## src/rtl/step_gen_pkg.sv

```systemverilog
// Shared types and constants for the step pulse generator.
package step_gen_pkg;

  typedef enum logic [1:0] {
    IDLE = 2'd0,
    RUN  = 2'd1,
    DONE = 2'd2
  } step_state_t;

  localparam logic DIR_UP   = 1'b1;
  localparam logic DIR_DOWN = 1'b0;

endpackage : step_gen_pkg

```

## src/rtl/step_period_timer.sv

```systemverilog
// Loadable phase counter that sets the spacing between step pulses.
// On load the counter starts at phase 1 (phase 0 belongs to the load cycle,
// whose pulse the parent raises directly); tick marks phase 0 of each period.
// A period of 0 behaves like a period of 1.
module step_period_timer #(
  parameter int DIV_W = 8
) (
  input  logic             clk,
  input  logic             rst_n,
  input  logic             load,
  input  logic [DIV_W-1:0] period,
  output logic             tick
);

  logic [DIV_W-1:0] period_q;
  logic [DIV_W-1:0] phase;

  // Latch the period on load and wrap the phase at period-1.
  always_ff @(posedge clk) begin
    if (!rst_n) begin
      period_q <= '0;
      phase    <= '0;
    end else if (load) begin
      period_q <= period;
      phase    <= (period <= DIV_W'(1)) ? '0 : DIV_W'(1);
    end else if (period_q <= DIV_W'(1) || phase == period_q - DIV_W'(1)) begin
      phase <= '0;
    end else begin
      phase <= phase + DIV_W'(1);
    end
  end

  assign tick = (phase == '0);

endmodule : step_period_timer

```

## src/rtl/step_pulse_gen.sv

```systemverilog
// Step-command transmitter: accepts a request (direction, count, spacing)
// and emits that many single-cycle incr or decr pulses, one per period,
// followed by a one-cycle done strobe. All outputs are registered.
module step_pulse_gen
  import step_gen_pkg::*;
#(
  parameter int CNT_W = 4,
  parameter int DIV_W = 8
) (
  input  logic             clk,
  input  logic             rst_n,
  input  logic             req_valid,
  output logic             req_ready,
  input  logic             req_dir,
  input  logic [CNT_W-1:0] req_steps,
  input  logic [DIV_W-1:0] div,
  input  logic             abort,
  output logic             incr,
  output logic             decr,
  output logic             done,
  output logic [CNT_W-1:0] remaining
);

  step_state_t      state, state_next;
  logic             dir_q, dir_next;
  logic [CNT_W-1:0] remaining_next;
  logic             pulse;
  logic             incr_next, decr_next, done_next, ready_next;
  logic             accept;
  logic             tick;

  // req_ready is only ever high in IDLE, so it doubles as the state qualifier.
  assign accept = req_valid && req_ready;

  step_period_timer #(
    .DIV_W (DIV_W)
  ) u_timer (
    .clk    (clk),
    .rst_n  (rst_n),
    .load   (accept),
    .period (div),
    .tick   (tick)
  );

  // Next-state, pulse issue and remaining-count bookkeeping.
  always_comb begin
    // NOTE: every signal gets a default first so no path leaves it unassigned,
    // which would otherwise infer a latch.
    state_next     = state;
    dir_next       = dir_q;
    remaining_next = remaining;
    pulse          = 1'b0;

    case (state)
      IDLE: begin
        if (accept) begin
          dir_next = req_dir;
          if (req_steps == '0) begin
            state_next     = DONE;
            remaining_next = '0;
          end else begin
            // First pulse leaves on the accept edge itself.
            state_next     = RUN;
            pulse          = 1'b1;
            remaining_next = req_steps - CNT_W'(1);
          end
        end
      end
      RUN: begin
        // remaining==0 here means the last pulse is on the outputs now.
        if (abort || remaining == '0) begin
          state_next = DONE;
        end else if (tick) begin
          pulse          = 1'b1;
          remaining_next = remaining - CNT_W'(1);
        end
      end
      DONE:    state_next = IDLE;
      default: state_next = IDLE;
    endcase

    incr_next  = pulse && (dir_next == DIR_UP);
    decr_next  = pulse && (dir_next == DIR_DOWN);
    done_next  = (state_next == DONE);
    ready_next = (state_next == IDLE);
  end

  // State, request latch and registered outputs.
  always_ff @(posedge clk) begin
    // NOTE: non-blocking assignments keep every register updating from the
    // values sampled before the edge, avoiding simulation order races.
    if (!rst_n) begin
      state     <= IDLE;
      dir_q     <= DIR_DOWN;
      remaining <= '0;
      incr      <= 1'b0;
      decr      <= 1'b0;
      done      <= 1'b0;
      req_ready <= 1'b0;
    end else begin
      state     <= state_next;
      dir_q     <= dir_next;
      remaining <= remaining_next;
      incr      <= incr_next;
      decr      <= decr_next;
      done      <= done_next;
      req_ready <= ready_next;
    end
  end

endmodule : step_pulse_gen

```

## config.mk

```make
export PLATFORM = asap7
export DESIGN_NAME = step_pulse_gen
export DESIGN_NICKNAME = d
export VERILOG_FILES = /design/src/rtl/step_gen_pkg.sv /design/src/rtl/step_period_timer.sv /design/src/rtl/step_pulse_gen.sv
export SDC_FILE = /design/constraint.sdc
export NUM_CORES = 1
export LEC_CHECK = 0
export ABC_AREA = 0
export BUFFER_PORTS_ARGS = -buffer_cell BUFx2_ASAP7_75t_R
export CORE_UTILIZATION = 59
export CORNER = TC
export CTS_BUF_LIST = BUFx2_ASAP7_75t_R BUFx4_ASAP7_75t_R BUFx8_ASAP7_75t_R
export DETAILED_ROUTE_END_ITERATION = 8
export GPL_ROUTABILITY_DRIVEN = 1
export HOLD_SLACK_MARGIN = 3.0
export PLACE_DENSITY = 0.94
export REMOVE_ABC_BUFFERS = 1
export SLEW_MARGIN = 20
export SYNTH_ARGS = -nofsm -noshare
export SYNTH_HDL_FRONTEND = slang
export SYNTH_SLANG_ARGS = --single-unit
```

## constraint.sdc

```tcl
# times in ps, capacitances in fF
create_clock -name clk -period 380 [get_ports clk]
set_clock_uncertainty 15 [all_clocks]
set_input_delay 76 -clock clk [delete_from_list [all_inputs] [get_ports clk]]
set_output_delay 76 -clock clk [all_outputs]
set_load 3 [all_outputs]
```

# ---- After elaboration in Yosys (flattened, before gate mapping)
# Cells that the tools add are included.
dict set report classes {
  n_reduce_logical 12
  n_mul 0
  n_shift 0
  bitwise 1
  n_addsub 4
  n_div 0
  eq_ne 6
  muxes 19
  magnitude_cmp 2
}
# cell count
set ops {}
lappend ops {{8-bit by 1-bit <= comparator with 1-bit output, second input constant} 2}
lappend ops {{4-bit 2-to-1 mux} 4}
lappend ops {{8-bit 2-to-1 mux} 2}
lappend ops {{8-bit by 1-bit adder with 8-bit output, second input constant} 1}
lappend ops {{8-bit == test} 1}
lappend ops {{4-bit zero test} 2}
lappend ops {{8-bit zero test} 1}
lappend ops {{4-bit case mux with 2 select lines} 1}
lappend ops {{4-bit by 1-bit subtractor with 4-bit output, second input constant} 2}
lappend ops {{8-bit by 1-bit subtractor with 8-bit output, second input constant} 1}
lappend ops {{1-bit 2-to-1 mux} 7}
lappend ops {{2-bit 2-to-1 mux} 3}
lappend ops {{2-bit != test, second input constant} 3}
lappend ops {{2-bit zero test} 2}
lappend ops {{2-bit case mux with 2 select lines} 1}
lappend ops {{4-bit AND reduction} 1}
lappend ops {{1-bit logical AND} 3}
lappend ops {{2-bit by 1-bit == test with 1-bit output, second input constant} 1}
lappend ops {{2-bit == test, second input constant} 1}
lappend ops {{1-bit logical OR} 2}
lappend ops {{1-bit case mux with 2 select lines} 1}
lappend ops {{2-bit nonzero test} 1}
lappend ops {{1-bit NOT} 1}
dict set report word_totals {
  latchBits 0
  ff_bits 27
  ram_bits 0
  input_bits 17
  wordCells 53
  romBits 0
  memories 0
}

# ---- Depth between registers and ports, before layout
dict set report logic_depth {
  word_depth 5
  mapped_depth 6
}

# ---- Hierarchy
# Synthesis repeated with hierarchy kept, for this count alone.
dict set report unflattened {
  cells_unflattened 159
  hier_area_um2 21.374
}
# module area_per_inst_um2 instances cells_per_inst
set by_module_without_submodules {}
lappend by_module_without_submodules {step_period_timer 12.860 1 90}
lappend by_module_without_submodules {step_pulse_gen 8.515 1 69}

# ---- Worst setup path before layout
# Ideal clock, no wire load.
dict set report synth_timing {
  path_kind {reg-to-reg}
  from {register u_timer.phase[1]}
  to {register u_timer.phase[7]}
  path_stages_with_launch 6
  n_path_buf 0
  path_slack_ps 101.7
  synth_period_minus_slack_ps 278.3
  arrival_ps 243.0
  t_required_ps 344.8
  path_cell_list {DFFHQNx1 OR4x1 OR2x2 OR3x1 XOR2x2 AND3x2}
}
dict set report synth_between {
  elab_chain_cells 4
  elab_cells_between_ends 5
  cone_classes {add/sub (1); eq/ne (1); mux (2); reduce/logical (1)}
}
# item line
set synth_lines {}
lappend synth_lines {{start, declared} step_period_timer.sv:16} ;# logic [DIV_W-1:0] phase;
lappend synth_lines {{start signal, assigned} step_period_timer.sv:25} ;# phase <= (period <= DIV_W'(1)) ? '0 : DIV_W'(1);
lappend synth_lines {{start signal, assigned} step_period_timer.sv:29} ;# phase <= phase + DIV_W'(1);
lappend synth_lines {{parallel branches: the longest is 2 deep, another holds 8-bit by 1-bit adder with 8-bit output} --}
lappend synth_lines {{8-bit 2-to-1 mux *} step_period_timer.sv:26} ;# end else if (period_q <= DIV_W'(1) || phase == period_q - DIV_W'(1)) begin
lappend synth_lines {{8-bit 2-to-1 mux *} step_period_timer.sv:23} ;# end else if (load) begin
# Mark *: on every way between the ends.
# A chain may end at the register's enable or synchronous reset.

# ---- Worst setup path in the final report
dict set report layout_timing {
  from {register u_timer.phase[0]}
  to {register u_timer.phase[7]}
}
# Same word-level chain as after synthesis.

==> results.sh <==
export IMPL_outcome="complete, no violations"
export IMPL_drive_gt1_share_pct=40.00
export IMPL_startpoint_type="flip-flop"
export IMPL_rsz0062_at_grt="no"
export IMPL_drt_iter0_drc=23
export IMPL_synth_cell_types=36
export IMPL_ios=25
export IMPL_power_leakage_uw=0.02085
export IMPL_critical_path_class="reg -> reg"
export IMPL_cts_root_buffer="BUFx2"
export IMPL_end_kind="flip-flop"
export IMPL_synth_flop_cell="DFFHQNx1"
export IMPL_routed_wirelength_um=409
export IMPL_dp_hpwl_um=326.7
export IMPL_ant_nets=0
export IMPL_cts_tree="done"
export IMPL_synthTopCellsByArea="DFFHQNx1, OA211x2, NAND2x1, XNOR2x2, AO21x1"
export IMPL_grt_pass1_wl_um=678
export IMPL_clkTransAtPathRegs_ps=47
export IMPL_holdWs_ps=33.16
export IMPL_start_util_pct=61.28
export IMPL_place_congestion=0.5141
export IMPL_clockPowerShare_pct=19.1
export IMPL_finalSetupViolations=0
export IMPL_core_area_um2=35.93
export IMPL_wl_m2_um=135
export IMPL_cts_buffers=3
export IMPL_worst_pin_slew_ps=77.87
export IMPL_dr_pass1_iters=2
export IMPL_yosysTopAreaCell="DFFHQNx1"
export IMPL_postCtsHoldBufs=0
export IMPL_m3WireLength_um=232
export IMPL_synth_cells=168
export IMPL_cts_setup_buffers=0
export IMPL_drc=0
export IMPL_intPower_uw=124.4
export IMPL_critical_path_max_fanout=8
export IMPL_final_hold_violation_count=0
export IMPL_vias=1585
export IMPL_final_nets=208
export IMPL_worstPathRequired_ps=410
export IMPL_worst_hold_path_type="in -> reg"
export IMPL_synthArstFlopShare_pct=0
export IMPL_drv_slew=0
export IMPL_grt_overflow=0
export IMPL_post_drt_via_cell_ratio=6.774
export IMPL_synth_top_area_share_pct=34.44
export IMPL_worstSkewPairLatency_ps=52
export IMPL_avgSynthCellArea_um2=0.1310
export IMPL_power_switching_uw=56.86
export IMPL_grt_pass1_vias=1584
export IMPL_slowest_delay_ps=84
export IMPL_max_cap_violations=0
export IMPL_ys_seq_elements=26
export IMPL_slowest_stage="DFFHQNx1"
export IMPL_cp_cell_sequence="OR4x1 > OR2x2 > OR3x1 > XOR2x2 > AND3x2"
export IMPL_m4WireLength_um=26
export IMPL_grt_usage_pct=7.811
export IMPL_clock_path_buffers=2
export IMPL_slew_headroom_pct=75.67
export IMPL_synthTopCellsByCount="DFFHQNx1, INVx1, NAND2x1, OA211x2, AO21x1"
export IMPL_grt_max_degree=21
export IMPL_num_rows=22
export IMPL_antenna_cells=0
export IMPL_irDropWorstVdd_mv=2.366
export IMPL_cts_resized=0
export IMPL_finalCriticalPeriod_ps=290.6
export IMPL_arrival_ps=321
export IMPL_yosysSeqAreaShare_pct=34.44
export IMPL_synth_most_common_cell="DFFHQNx1"
export IMPL_htreeDepth=1
export IMPL_pwr_share_seq_pct=52.2
export IMPL_max_freq_mhz=3441
export IMPL_wire_per_inst_um=1.748
export IMPL_die_area_um2=65.74
export IMPL_period_share_pct=76.48
export IMPL_clkSinkCount=26
export IMPL_finalSetupTns_ps=0
export IMPL_netSwitchingFraction_pct=31.37
export IMPL_yosys_warnings=1
export IMPL_power_density_nw_per_um2=7321
export IMPL_port_buffers=24
export IMPL_power_share_combinational_pct=28.7
export IMPL_floorplan_die_height_um=8.108
export IMPL_syn_area_um2=22.02
export IMPL_syn2layout_area_growth_pct=12.45
export IMPL_die_w_um=8.108
-- cell families after synthesis --
family,count (synthesis),share of synthesized area (%)
buffers and inverters,27,7.086
flip-flops,26,34.44
AO/OA/AOI/OAI,40,21.79
AND/OR/NAND/NOR,62,27.02
XOR/XNOR,13,9.669
-- cell usage in the layout (no fill, tap or decap), types with 2 or more instances in the layout --
master	netlist	layout
OA211x2	11	11
BUFx2	4	27
AND3x2	3	3
OA21x2	4	4
AND3x1	7	7
AO32x1	2	2
NOR2x1	5	5
XNOR2x1	3	3
OR3x1	5	5
AO21x1	10	10
AO22x1	2	2
AND2x2	6	6
NAND2x1	11	11
OAI21x1	2	2
OAI22x1	2	2
XOR2x2	4	4
AND4x2	5	5
DFFHQNx1	26	26
XNOR2x2	6	6
INVx1	19	19
AND4x1	7	7
OR2x2	3	3
OR4x1	7	7
-- routing by layer --
layer | global-route usage (%) | part of all wire (%) | up-vias
M1 | - | - | 642
M2 | 14.87 | 33 | 855
M3 | 18.44 | 57 | 72
M4 | 2.060 | 6.4 | 16
M5 | 2.163 | 3.2 | 0
M6 | 0 | 0 | 0
M7 | 0 | 0 | -
-- worst paths after layout --
path	endpoint	depth (start not counted)	from	slack (ps)
max	u_timer.phase[7]	5	u_timer.phase[0]	89
max reg2reg	u_timer.phase[7]	5	u_timer.phase[0]	89
min	u_timer.period_q[0]	2	div[0]	33
min reg2reg	remaining[2]	1	remaining[2]	54
-- sequential cells by signal, indices dropped and copies added, names as in the netlist --
signal and cells:
decr 1, dir_q 1, done 1, incr 1
remaining 4, req_ready 1, state 1, u_timer.period_q 8
u_timer.phase 8
-- power by group through the flow --
stage / Clock (uW) / Sequential [uW] / Combinational [uW]
after global routing: 36.0 / 95.0 / 54.1
final: 34.5 / 94.6 / 52.1
after CTS: 34.4 / 94.5 / 51.9
after floorplan: 0 / 97.1 / 41.5
after global placement: 0 / 97.8 / 50.6
after detailed placement: 0 / 98.2 / 51.6
-- worst max-delay path: cells and delay by family (launching register included) --
family,cells,cell delay (ps)
simple gates,4,149
flops,1,84
xor+xnor,1,36
-- layout make-up --
class / count / area, um2
clock inverters: 1 / 0.07290
clock buffers: 3 / 0.2187
well taps: 44 / 1.283
inverters: 20 / 0.8894
multi-input cells: 115 / 12.87
flip-flops and latches: 26 / 7.582
fillers: 176 / 11.17
repair buffers: 25 / 1.837
-- metrics by stage --
stage	cells	worst slack, ps	area, um2	util (%)	power [uW]
after floorplan	161	101.7	21.35	-	138.5
after global placement	230	97.73	24.47	68.10	148.4
after detailed placement	230	90.06	24.47	68.10	149.9
after CTS	234	89.83	24.76	68.91	180.8
after global routing	234	82.93	24.76	68.91	185.1
final	234	89.38	24.76	68.91	181.2
Power figures use the tool's default switching activity.
